===== config.mk =====
export PLATFORM = asap7
export DESIGN_NAME = burst_master
export DESIGN_NICKNAME = d
export VERILOG_FILES = /design/src/rtl/burst_master.sv
export SDC_FILE = /design/constraint.sdc
export NUM_CORES = 1
export LEC_CHECK = 0
export ABC_CLOCK_PERIOD_IN_PS = 340
export BUFFER_PORTS_ARGS = -buffer_cell BUFx3_ASAP7_75t_R
export CORE_ASPECT_RATIO = 1.5
export CORE_MARGIN = 1.5
export CORE_UTILIZATION = 52
export CORNER = BC
export DETAILED_ROUTE_END_ITERATION = 12
export GPL_ROUTABILITY_DRIVEN = 0
export PLACE_DENSITY = 0.93
export RECOVER_POWER = 25
export SLEW_MARGIN = 10
export SYNTH_ARGS = -nofsm -noshare
export SYNTH_HDL_FRONTEND = slang
export SYNTH_SLANG_ARGS = --single-unit

===== constraint.sdc =====
# times in ps, capacitances in fF
create_clock -name clk -period 340 [get_ports clk]
set_input_delay 68 -clock clk [delete_from_list [all_inputs] [get_ports clk]]
set_output_delay 68 -clock clk [all_outputs]
set_load 1 [all_outputs]

===== src/rtl/burst_master.sv =====
// Single-outstanding burst master: sequences AR/R or AW/W/B handshakes toward the memory
// slave, streams read beats back and reports one completion (with timeout abort) per command.
module burst_master #(
  parameter int unsigned TIMEOUT = 63
) (
  input  logic        clk,
  input  logic        rst,
  input  logic        cmd_valid,
  output logic        cmd_ready,
  input  logic        cmd_write,
  input  logic [7:0]  cmd_addr,
  input  logic [3:0]  cmd_len,
  input  logic [3:0]  cmd_id,
  input  logic [7:0]  wd_data,
  input  logic        wd_valid,
  output logic        wd_ready,
  output logic [7:0]  rd_data,
  output logic        rd_err,
  output logic        rd_valid,
  output logic        rd_last,
  output logic        done,
  output logic [4:0]  done_resp,
  output logic        done_tmo,
  output logic        ARVALID,
  input  logic        ARREADY,
  output logic [15:0] IN,
  output logic        RREADY,
  input  logic        RVALID,
  input  logic        RLAST,
  input  logic [8:0]  OUT,
  output logic        AWVALID,
  input  logic        AWREADY,
  output logic [11:0] AWIN,
  output logic        WVALID,
  output logic        WLAST,
  output logic [7:0]  WDATA,
  input  logic        WREADY,
  input  logic        BVALID,
  output logic        BREADY,
  input  logic [4:0]  BRESP,
  input  logic        RIDLE,
  input  logic        WIDLE
);

  localparam int unsigned ADDR_W = 8;
  localparam int unsigned LEN_W  = 4;
  localparam int unsigned ID_W   = 4;
  localparam int unsigned DATA_W = 8;
  localparam int unsigned RESP_W = 5;
  localparam int unsigned BEAT_W = 5;
  localparam int unsigned TMO_W  = $clog2(TIMEOUT + 1);

  typedef enum logic [2:0] {
    S_IDLE, S_WAITIDLE, S_AR, S_R, S_AW, S_W, S_B, S_DONE
  } state_e;

  state_e state, state_next;

  logic [ADDR_W-1:0] addr_q;
  logic [LEN_W-1:0]  len_q;
  logic [ID_W-1:0]   id_q;
  logic              write_q;
  logic              any_err_q;
  logic [BEAT_W-1:0] beat_cnt;
  logic [TMO_W-1:0]  tmo_cnt;

  logic accept, busy, xfer, last_beat, tmo_abort;

  logic              cmd_ready_d, arvalid_d, rready_d, awvalid_d, bready_d;
  logic              rd_valid_d, rd_err_d, rd_last_d, done_d, done_tmo_d;
  logic [DATA_W-1:0] rd_data_d;
  logic [RESP_W-1:0] done_resp_d;

  assign accept    = (state == S_IDLE) && cmd_valid;
  assign busy      = (state != S_IDLE) && (state != S_DONE);
  assign last_beat = (beat_cnt == BEAT_W'(len_q)) || RLAST;

  // Write channel is a direct pass-through of the user write stream while in W.
  assign WVALID   = (state == S_W) && wd_valid;
  assign WDATA    = wd_data;
  assign WLAST    = (state == S_W) && (beat_cnt == BEAT_W'(len_q));
  assign wd_ready = (state == S_W) && WREADY;

  assign IN   = {addr_q, len_q, id_q};
  assign AWIN = {addr_q, id_q};

  // State register
  always_ff @(posedge clk or posedge rst) begin
    if (rst) state <= S_IDLE;
    else     state <= state_next;
  end

  // Next-state logic; a stalled handshake overrides everything once the timeout is reached.
  always_comb begin
    state_next = state;
    xfer       = 1'b0;
    tmo_abort  = 1'b0;
    case (state)
      S_IDLE: begin
        if (cmd_valid) begin
          if (cmd_write) state_next = WIDLE ? S_AW : S_WAITIDLE;
          else           state_next = RIDLE ? S_AR : S_WAITIDLE;
        end
      end
      S_WAITIDLE: begin
        if (write_q && WIDLE)        state_next = S_AW;
        else if (!write_q && RIDLE)  state_next = S_AR;
      end
      S_AR: if (ARREADY) state_next = S_R;
      S_R: begin
        if (RVALID) begin
          xfer = 1'b1;
          if (last_beat) state_next = S_DONE;
        end
      end
      S_AW: if (AWREADY) state_next = S_W;
      S_W: begin
        if (WVALID && WREADY) begin
          xfer = 1'b1;
          if (WLAST) state_next = S_B;
        end
      end
      S_B:    if (BVALID) state_next = S_DONE;
      S_DONE: state_next = S_IDLE;
      default: state_next = S_IDLE;
    endcase
    if (busy && !xfer && (state_next == state) && (tmo_cnt == TMO_W'(TIMEOUT - 1))) begin
      tmo_abort  = 1'b1;
      state_next = S_DONE;
    end
  end

  // Output logic: next values of the registered outputs, decoded from the upcoming state.
  always_comb begin
    cmd_ready_d = (state_next == S_IDLE);
    arvalid_d   = (state_next == S_AR);
    rready_d    = (state_next == S_R);
    awvalid_d   = (state_next == S_AW);
    bready_d    = (state_next == S_B);
    rd_valid_d  = (state == S_R) && xfer;
    rd_data_d   = rd_valid_d ? OUT[8:1] : '0;
    rd_err_d    = rd_valid_d && OUT[0];
    rd_last_d   = rd_valid_d && last_beat;
    done_d      = (state_next == S_DONE);
    done_tmo_d  = tmo_abort;
    done_resp_d = '0;
    if ((state_next == S_DONE) && !tmo_abort) begin
      if (write_q) done_resp_d = BRESP;
      else         done_resp_d = {any_err_q | rd_err_d, id_q};
    end
  end

  // Registered outputs, latched command, beat and timeout counters
  always_ff @(posedge clk or posedge rst) begin
    if (rst) begin
      cmd_ready <= 1'b1;
      ARVALID   <= 1'b0;
      RREADY    <= 1'b0;
      AWVALID   <= 1'b0;
      BREADY    <= 1'b0;
      rd_valid  <= 1'b0;
      rd_data   <= '0;
      rd_err    <= 1'b0;
      rd_last   <= 1'b0;
      done      <= 1'b0;
      done_resp <= '0;
      done_tmo  <= 1'b0;
      addr_q    <= '0;
      len_q     <= '0;
      id_q      <= '0;
      write_q   <= 1'b0;
      any_err_q <= 1'b0;
      beat_cnt  <= '0;
      tmo_cnt   <= '0;
    end else begin
      cmd_ready <= cmd_ready_d;
      ARVALID   <= arvalid_d;
      RREADY    <= rready_d;
      AWVALID   <= awvalid_d;
      BREADY    <= bready_d;
      rd_valid  <= rd_valid_d;
      rd_data   <= rd_data_d;
      rd_err    <= rd_err_d;
      rd_last   <= rd_last_d;
      done      <= done_d;
      done_resp <= done_resp_d;
      done_tmo  <= done_tmo_d;
      if (accept) begin
        addr_q    <= cmd_addr;
        len_q     <= cmd_len;
        id_q      <= cmd_id;
        write_q   <= cmd_write;
        any_err_q <= 1'b0;
        beat_cnt  <= '0;
      end else begin
        if (xfer)     beat_cnt  <= beat_cnt + BEAT_W'(1);
        if (rd_err_d) any_err_q <= 1'b1;
      end
      if (!busy || (state_next != state) || xfer) tmo_cnt <= '0;
      else                                        tmo_cnt <= tmo_cnt + TMO_W'(1);
    end
  end

endmodule


==> impl_metrics.xml, run 1 <==
<?xml version="1.0" encoding="UTF-8"?>
<metrics>
  <group name="sta">
    <metric name="post-route-min-period" unit="ps">283.0</metric>
    <metric name="worst_pin_slew" unit="ps">179.5</metric>
    <metric name="final-hold-violation-count" unit="">0</metric>
    <metric name="timing.fmax" unit="MHz">3534</metric>
    <metric name="layout_worst_path_cycle_share" unit="">0.8323</metric>
    <metric name="grt_setup_unrepaired" unit="">no</metric>
    <metric name="timing_max_transition_violations_final" unit="">0</metric>
    <metric name="setup-tns-final" unit="ps">0</metric>
    <metric name="worst_clock_skew" unit="ps">2.679</metric>
    <metric name="max-slew-margin-rel" unit="">0.4391</metric>
    <metric name="setup_violations" unit="">0</metric>
  </group>
  <group name="placed_design">
    <metric name="hpwl" unit="um">715.1</metric>
    <metric name="place.port_buffers" unit="">96</metric>
  </group>
  <group name="worst_hold_path">
    <metric name="worstHoldStart" unit="">OUT[4]</metric>
    <metric name="hold_path_depth" unit="">2</metric>
    <metric name="hold_class" unit="">in -&gt; reg</metric>
  </group>
  <group name="floorplanning">
    <metric name="start_util" unit="">0.5338</metric>
    <metric name="io_pins" unit="">113</metric>
    <metric name="placementRows" unit="">40</metric>
    <metric name="core" unit="sq um">79.32</metric>
    <metric name="dieArea" unit="sq um">145.7</metric>
    <metric name="dieWidth" unit="um">10.37</metric>
    <metric name="dieHeight" unit="um">14.05</metric>
  </group>
  <group name="synth">
    <metric name="postSynthAreaPerCell" unit="sq um">0.1366</metric>
    <metric name="yosysWarnings" unit="">1</metric>
    <metric name="dominantRegCellSynth" unit="">DFFASRHQNx1</metric>
    <metric name="yosys_top_cell_by_area" unit="">DFFASRHQNx1</metric>
    <metric name="synth-simple-area-share" unit="">0.1842</metric>
    <metric name="synth.yosys.seq_area_share" unit="">0.4924</metric>
    <metric name="synth_most_common_cell" unit="">INVx1</metric>
    <metric name="fraction_of_synthesized_cell_area_taken_by_the_top_area_cell_type" unit="">0.4924</metric>
    <metric name="combinational_family_with_the_most_area_after_synthesis" unit="">simple AND/OR/NAND/NOR gates</metric>
    <metric name="yosys.area_share.adder" unit="">0</metric>
    <metric name="post_synth_num_cell_types" unit="">34</metric>
    <metric name="ys_ff_latch" unit="">55</metric>
    <metric name="netlist_instances" unit="">310</metric>
    <metric name="post_synth_main_area_contributors" unit="">DFFASRHQNx1 49%, AND2x2 6.8%, AO21x1 6.2%</metric>
    <metric name="synth_xor_area_frac" unit="">0.02273</metric>
    <metric name="post_synth_most_frequent_cells" unit="">58 x INVx1, 55 x DFFASRHQNx1, 33 x AND2x2, 30 x AO21x1, 28 x BUFx2</metric>
    <metric name="post_synth_arst_share" unit="">1.000</metric>
    <metric name="synth-compound-area-share" unit="">0.1791</metric>
    <metric name="cell_area_after_synthesis" unit="sq um">42.34</metric>
  </group>
  <group name="cts">
    <metric name="worstSkewPairLatency" unit="ps">43</metric>
    <metric name="clock_tree_buffer_depth" unit="">2</metric>
    <metric name="cts.sink_count" unit="">55</metric>
    <metric name="cts_setup_buffers" unit="">0</metric>
    <metric name="clock_tree.htree_level_count" unit="">2</metric>
    <metric name="clk_transition_reported_paths" unit="ps">20</metric>
    <metric name="cts_tree" unit="">built</metric>
    <metric name="cts.hold.buffers_added" unit="">0</metric>
    <metric name="post_cts.resized_instances" unit="">0</metric>
    <metric name="clk_root_buffer_cell" unit="">BUFx4</metric>
    <metric name="inserted_clock_buffers" unit="">5</metric>
  </group>
  <group name="grt">
    <metric name="gr_usage_total" unit="">0.07468</metric>
    <metric name="grt_start_max_net_pins" unit="">56</metric>
    <metric name="grt_overflow_total" unit="">0</metric>
    <metric name="via_count_of_the_first_global_routing_pass" unit="">3018</metric>
    <metric name="global_route_wire_length_before_repair" unit="mm">1.422</metric>
  </group>
  <group name="layout">
    <metric name="area.growth.synth_to_final" unit="%">27.14</metric>
    <metric name="fill_cells" unit="">423</metric>
    <metric name="design.final.nets" unit="">490</metric>
    <metric name="antenna-diode-count" unit="">0</metric>
    <metric name="post_route_cells_drive_above_1_share" unit="">0.4178</metric>
    <metric name="multi_input_area" unit="sq um">16.34</metric>
    <metric name="final-seq-area" unit="sq um">20.85</metric>
  </group>
  <group name="worst_setup_path">
    <metric name="timing.reg2reg.worst_path_depth" unit="">9</metric>
    <metric name="worst-r2r-setup-slack" unit="ps">57</metric>
    <metric name="startpoint_type" unit="">register</metric>
    <metric name="critical_path_peak_fanout" unit="">10</metric>
    <metric name="critPathKind" unit="">reg -&gt; reg</metric>
    <metric name="startpoint" unit="">state[2]$_DFF_PP0_</metric>
    <metric name="cp-end-kind" unit="">register</metric>
    <metric name="timing.critical_path.required" unit="ps">379</metric>
    <metric name="worstReg2RegStart" unit="">state[2]$_DFF_PP0_</metric>
    <metric name="critical_path_arrival" unit="ps">322</metric>
  </group>
  <group name="power">
    <metric name="vdd_ir_drop_max" unit="V">0.004828</metric>
    <metric name="seqPwrFrac" unit="">0.326</metric>
    <metric name="total_switching_power" unit="W">0.0004499</metric>
    <metric name="power_frac_clock" unit="">0.090</metric>
    <metric name="cellPowerDensity" unit="nW/um^2">22050</metric>
    <metric name="static_leakage" unit="nW">26.53</metric>
    <metric name="netSwitchingFraction" unit="">0.3791</metric>
    <metric name="p_total" unit="W">0.001187</metric>
    <metric name="power.share.combinational" unit="">0.584</metric>
    <metric name="power_report.internal_total" unit="W">0.0007368</metric>
  </group>
  <group name="route">
    <metric name="count_of_nets_left_with_antenna_violations_after_detail_routing" unit="">0</metric>
    <metric name="drc_errors" unit="">0</metric>
    <metric name="drt_iter0_drc" unit="">114</metric>
    <metric name="routed_via_density" unit="">6.006</metric>
    <metric name="dr.pass1.iters" unit="">4</metric>
    <metric name="route.top_layer_used" unit="">M5</metric>
    <metric name="m4RoutedLength" unit="um">84</metric>
    <metric name="wl_m3" unit="um">468</metric>
    <metric name="via_count" unit="">3111</metric>
    <metric name="wl" unit="um">870</metric>
    <metric name="route.detailed.wl_per_inst" unit="um">1.680</metric>
    <metric name="m2_length" unit="um">258</metric>
  </group>
  <group name="outcome">
    <metric name="run_status" unit="">finished, final reports clean</metric>
  </group>
  <group name="run">
    <metric name="maxCapViolCount" unit="">0</metric>
  </group>
</metrics>
final timing paths:
| check | endpoint |
|---|---|
| setup reg to reg | done_resp[4]$_DFF_PP0_ |
| setup / recovery | done_resp[4]$_DFF_PP0_ |
| hold / removal | rd_data[3]$_DFF_PP0_ |
| max in group asynchronous | cmd_ready$_DFF_PP1_ |
| hold reg to reg | tmo_cnt[3]$_DFF_PP0_ |
| min in group asynchronous | rd_data[5]$_DFF_PP0_ |
flip-flops by register name, indices dropped and copies added, names as in the netlist, 3 cells and up:
name / flops
addr_q: 8
beat_cnt: 5
done_resp: 5
id_q: 4
len_q: 4
rd_data: 8
state: 3
tmo_cnt: 6
per-stage QoR:
stage          cells  worst slack (ps)  utilization  cell area (sq um)  hold WS [ps]
5_1_grt          518             53.34       0.6787              53.83         31.87
6_report         518             57.01       0.6787              53.83         33.86
4_1_cts          518             61.52       0.6790              53.86         33.28
2_1_floorplan    364             83.39            -              44.70         49.40
3_3_place_gp     512             64.82       0.6717              53.28         50.92
3_5_place_dp     512             61.86       0.6717              53.28         52.41
cell type report:
class                   instances  share of cell area
tie cells                      55             0.04469
flip-flops and latches         55              0.3873
inverters                      60             0.04984
well taps                      80             0.04334
clock buffers                   6             0.01083
repair buffers                 99              0.1603
multi-input cells             163              0.3036
metal layers:
metal | track usage | up-vias
M1 | - | 1177
M2 | 0.1321 | 1633
M3 | 0.1672 | 226
M4 | 0.03020 | 75
M5 | 0.03432 | 0
M6 | 0 | 0
M7 | 0 | -
logic make-up (layout without fill, tap and decap cells):
group	after synthesis	count (layout)
xor+xnor	6	6
buf+inv	91	165
other cells	1	55
compound gates	72	72
simple gates	85	85
flops	55	55
cell usage in the layout (no fill, tap or decap), types with 5 or more instances in the layout:
cell type,count
DFFASRHQNx1,55
NOR2x1,5
AO21x1,30
TIEHIx1,55
OA21x2,22
OA211x2,6
NAND2x1,9
AND3x1,16
INVx1,58
BUFx4,5
BUFx3,97
AND2x2,33
OR4x1,6
OR3x1,5
power by group through the flow:
| stage | Sequential (W) | Combinational (W) | Clock, W |
|---|---|---|---|
| detailed placement | 0.000394 | 0.000691 | 0 |
| floorplan | 0.000366 | 0.000564 | 0 |
| CTS | 0.000387 | 0.000694 | 0.000108 |
| global placement | 0.000391 | 0.000682 | 0 |
| finish | 0.000387 | 0.000693 | 0.000107 |
| global route | 0.000392 | 0.000725 | 0.000114 |
worst max-delay path, cell delays in order (launching register included):
cell,delay [ps]
DFFASRHQNx1,65
INVx1,21
OR4x1,33
OR4x1,32
AO21x2,24
NAND2x1,10
OA211x2,26
INVx4,7
OA211x2,30
OA211x2,28
(Power assumes the default switching activity.)
==> run 2, diff against run 1 <==
- ABC_CLOCK_PERIOD_IN_PS: 340 -> 280
- clock period: 340 -> 280 ps (I/O delays scaled with it)
==> impl_metrics.xml, run 2 (synthesized netlist as in run 1, its figures left out) <==
<?xml version="1.0" encoding="UTF-8"?>
<metrics>
  <group name="outcome">
    <metric name="run_status" unit="">finished, final reports clean</metric>
  </group>
  <group name="power">
    <metric name="cellPowerDensity" unit="nW/um^2">26980</metric>
    <metric name="power.share.combinational" unit="">0.594</metric>
    <metric name="vdd_ir_drop_max" unit="V">0.008334</metric>
    <metric name="power_frac_clock" unit="">0.098</metric>
    <metric name="total_switching_power" unit="W">0.0005589</metric>
    <metric name="power_report.internal_total" unit="W">0.0009096</metric>
    <metric name="seqPwrFrac" unit="">0.308</metric>
    <metric name="netSwitchingFraction" unit="">0.3806</metric>
    <metric name="static_leakage" unit="nW">27.03</metric>
  </group>
  <group name="sta">
    <metric name="worst_clock_skew" unit="ps">4.087</metric>
    <metric name="post-route-min-period" unit="ps">268.3</metric>
    <metric name="timing.fmax" unit="MHz">3727</metric>
    <metric name="setup-tns-final" unit="ps">0</metric>
    <metric name="layout_worst_path_cycle_share" unit="">0.9581</metric>
    <metric name="grt_setup_unrepaired" unit="">no</metric>
    <metric name="setup_violations" unit="">0</metric>
    <metric name="worst_pin_slew" unit="ps">174.6</metric>
    <metric name="final-hold-violation-count" unit="">0</metric>
    <metric name="timing_max_transition_violations_final" unit="">0</metric>
    <metric name="max-slew-margin-rel" unit="">0.4545</metric>
  </group>
  <group name="layout">
    <metric name="design_area" unit="sq um">54.43</metric>
    <metric name="fill_cells" unit="">420</metric>
    <metric name="multi_input_area" unit="sq um">16.34</metric>
    <metric name="antenna-diode-count" unit="">0</metric>
    <metric name="layout.cells.most_common" unit="">BUFx3</metric>
    <metric name="area.growth.synth_to_final" unit="%">28.55</metric>
    <metric name="post_route_cells_drive_above_1_share" unit="">0.4270</metric>
    <metric name="layout_common_cells" unit="">102 x BUFx3, 58 x INVx1, 55 x DFFASRHQNx1, 55 x TIEHIx1, 33 x AND2x2</metric>
    <metric name="design.final.nets" unit="">495</metric>
    <metric name="final-seq-area" unit="sq um">20.85</metric>
    <metric name="reg.largest.list" unit="">addr_q: 8 flops, rd_data: 8 flops, tmo_cnt: 6 flops</metric>
  </group>
  <group name="cts">
    <metric name="cts_setup_buffers" unit="">0</metric>
    <metric name="clk_transition_reported_paths" unit="ps">23</metric>
    <metric name="cts_tree" unit="">built</metric>
    <metric name="cts.hold.buffers_added" unit="">0</metric>
    <metric name="clock_tree.htree_level_count" unit="">2</metric>
    <metric name="worstSkewPairLatency" unit="ps">45</metric>
    <metric name="clk_root_buffer_cell" unit="">BUFx4</metric>
    <metric name="post_cts.resized_instances" unit="">0</metric>
    <metric name="inserted_clock_buffers" unit="">5</metric>
    <metric name="clock_tree_buffer_depth" unit="">2</metric>
    <metric name="cts.sink_count" unit="">55</metric>
  </group>
  <group name="floorplanning">
    <metric name="io_pins" unit="">113</metric>
    <metric name="dieHeight" unit="um">14.05</metric>
    <metric name="start_util" unit="">0.5338</metric>
    <metric name="placementRows" unit="">40</metric>
    <metric name="dieArea" unit="sq um">145.7</metric>
    <metric name="core" unit="sq um">79.32</metric>
    <metric name="dieWidth" unit="um">10.37</metric>
  </group>
  <group name="worst_hold_path">
    <metric name="hold_class" unit="">in -&gt; reg</metric>
    <metric name="worstHoldStart" unit="">OUT[3]</metric>
  </group>
  <group name="route">
    <metric name="count_of_nets_left_with_antenna_violations_after_detail_routing" unit="">0</metric>
    <metric name="route.detailed.wl_per_inst" unit="um">1.632</metric>
    <metric name="m4RoutedLength" unit="um">87</metric>
    <metric name="drc_errors" unit="">0</metric>
    <metric name="wl_m3" unit="um">446</metric>
    <metric name="via_count" unit="">3080</metric>
    <metric name="dr.pass1.iters" unit="">4</metric>
    <metric name="drt_iter0_drc" unit="">66</metric>
    <metric name="route.top_layer_used" unit="">M5</metric>
    <metric name="m2_length" unit="um">257</metric>
    <metric name="wl" unit="um">857</metric>
    <metric name="routed_via_density" unit="">5.867</metric>
  </group>
  <group name="worst_setup_path">
    <metric name="critical_path_arrival" unit="ps">309</metric>
    <metric name="critical-path-top-delay-family" unit="">compound AO/OA/AOI/OAI gates</metric>
    <metric name="critical_path.max_stage_delay" unit="ps">61</metric>
    <metric name="cell_by_cell_listing_of_the_critical_path" unit="">BUFx3, OR2x2, AO21x1, AND3x1, AND2x2, NAND2x1, OA211x2, INVx4, OA211x2, OA211x2</metric>
    <metric name="cp-end-kind" unit="">register</metric>
    <metric name="critPathKind" unit="">reg -&gt; reg</metric>
    <metric name="worstReg2RegStart" unit="">state[0]$_DFF_PP0_</metric>
    <metric name="timing.critical_path.required" unit="ps">321</metric>
    <metric name="crit_path_top_delay_cell" unit="">DFFASRHQNx1</metric>
    <metric name="critical_path_peak_fanout" unit="">8</metric>
    <metric name="startpoint_type" unit="">register</metric>
    <metric name="crit_path_buf_inv_count" unit="">2</metric>
    <metric name="startpoint" unit="">state[0]$_DFF_PP0_</metric>
    <metric name="crit_path_frequent_cell" unit="">OA211x2</metric>
  </group>
  <group name="placed_design">
    <metric name="hpwl" unit="um">715.6</metric>
    <metric name="postPlaceCellArea" unit="sq um">53.77</metric>
    <metric name="place.port_buffers" unit="">96</metric>
  </group>
  <group name="grt">
    <metric name="grt_overflow_total" unit="">0</metric>
    <metric name="global_route_wire_length_before_repair" unit="mm">1.409</metric>
    <metric name="via_count_of_the_first_global_routing_pass" unit="">3060</metric>
    <metric name="gr_usage_total" unit="">0.07415</metric>
    <metric name="grt_start_max_net_pins" unit="">56</metric>
  </group>
  <group name="run">
    <metric name="maxCapViolCount" unit="">0</metric>
  </group>
</metrics>
[run 2: cell types whose count changed in the layout (fill, tap and decap cells not counted), sizes merged]
| cell | delta |
|---|---|
| BUF | +4 |
| INV | +3 |
[run 2: stage by stage]
step           total power, W  utilization  hold WS (ps)  cells  setup WS [ps]
5_1_grt              0.001527       0.6862         17.51    525          5.982
3_3_place_gp         0.001323       0.6779         50.92    517          16.18
3_5_place_dp         0.001335       0.6779         52.32    517          13.49
4_1_cts              0.001475       0.6873         19.25    525          14.88
2_1_floorplan        0.001129            -         49.40    364          31.40
6_report             0.001469       0.6862         19.65    525          11.72
[run 2: area by class of cell]
class / instances / share of cell area
multi-input cells: 163 / 0.3003
tie cells: 55 / 0.04420
well taps: 80 / 0.04286
clock buffers: 5 / 0.009376
flip-flops and latches: 55 / 0.3831
clock inverters: 3 / 0.004286
inverters: 60 / 0.04929
repair buffers: 104 / 0.1666
[run 2: path summary, 6_finish.rpt]
check | endpoint | slack, ps | cells after the start
max reg2reg | done_resp[4]$_DFF_PP0_ | 12 | 10
max | done_resp[4]$_DFF_PP0_ | 12 | 10
max in group asynchronous | cmd_ready$_DFF_PP1_ | 158 | 3
min in group asynchronous | rd_data[5]$_DFF_PP0_ | 60 | 3
min | rd_data[2]$_DFF_PP0_ | 20 | 2
min reg2reg | tmo_cnt[3]$_DFF_PP0_ | 52 | 2
[run 2: per-layer routing]
metal / up-vias / global-route usage
M3: 208 / 0.1630
M2: 1607 / 0.1306
M4: 76 / 0.02939
M5: 0 / 0.03942
M7: - / 0
M1: 1189 / -
M6: 0 / 0
[run 2: worst reg2reg max path, delay by kind of cell (launching register included)]
| kind | cells | stage delay, ps |
|---|---|---|
| AND/OR/NAND/NOR | 4 | 70 |
| AO/OA/AOI/OAI | 4 | 101 |
| flip-flops | 1 | 61 |
| buffers and inverters | 2 | 33 |
[run 2: power by group through the flow]
stage	Clock, W	Combinational (W)	Sequential [W]
6_report	0.000144	0.000872	0.000452
3_5_place_dp	0	0.000874	0.000461
3_3_place_gp	0	0.000864	0.000459
2_1_floorplan	0	0.000685	0.000444
5_1_grt	0.000155	0.000913	0.000459
4_1_cts	0.000146	0.000877	0.000452
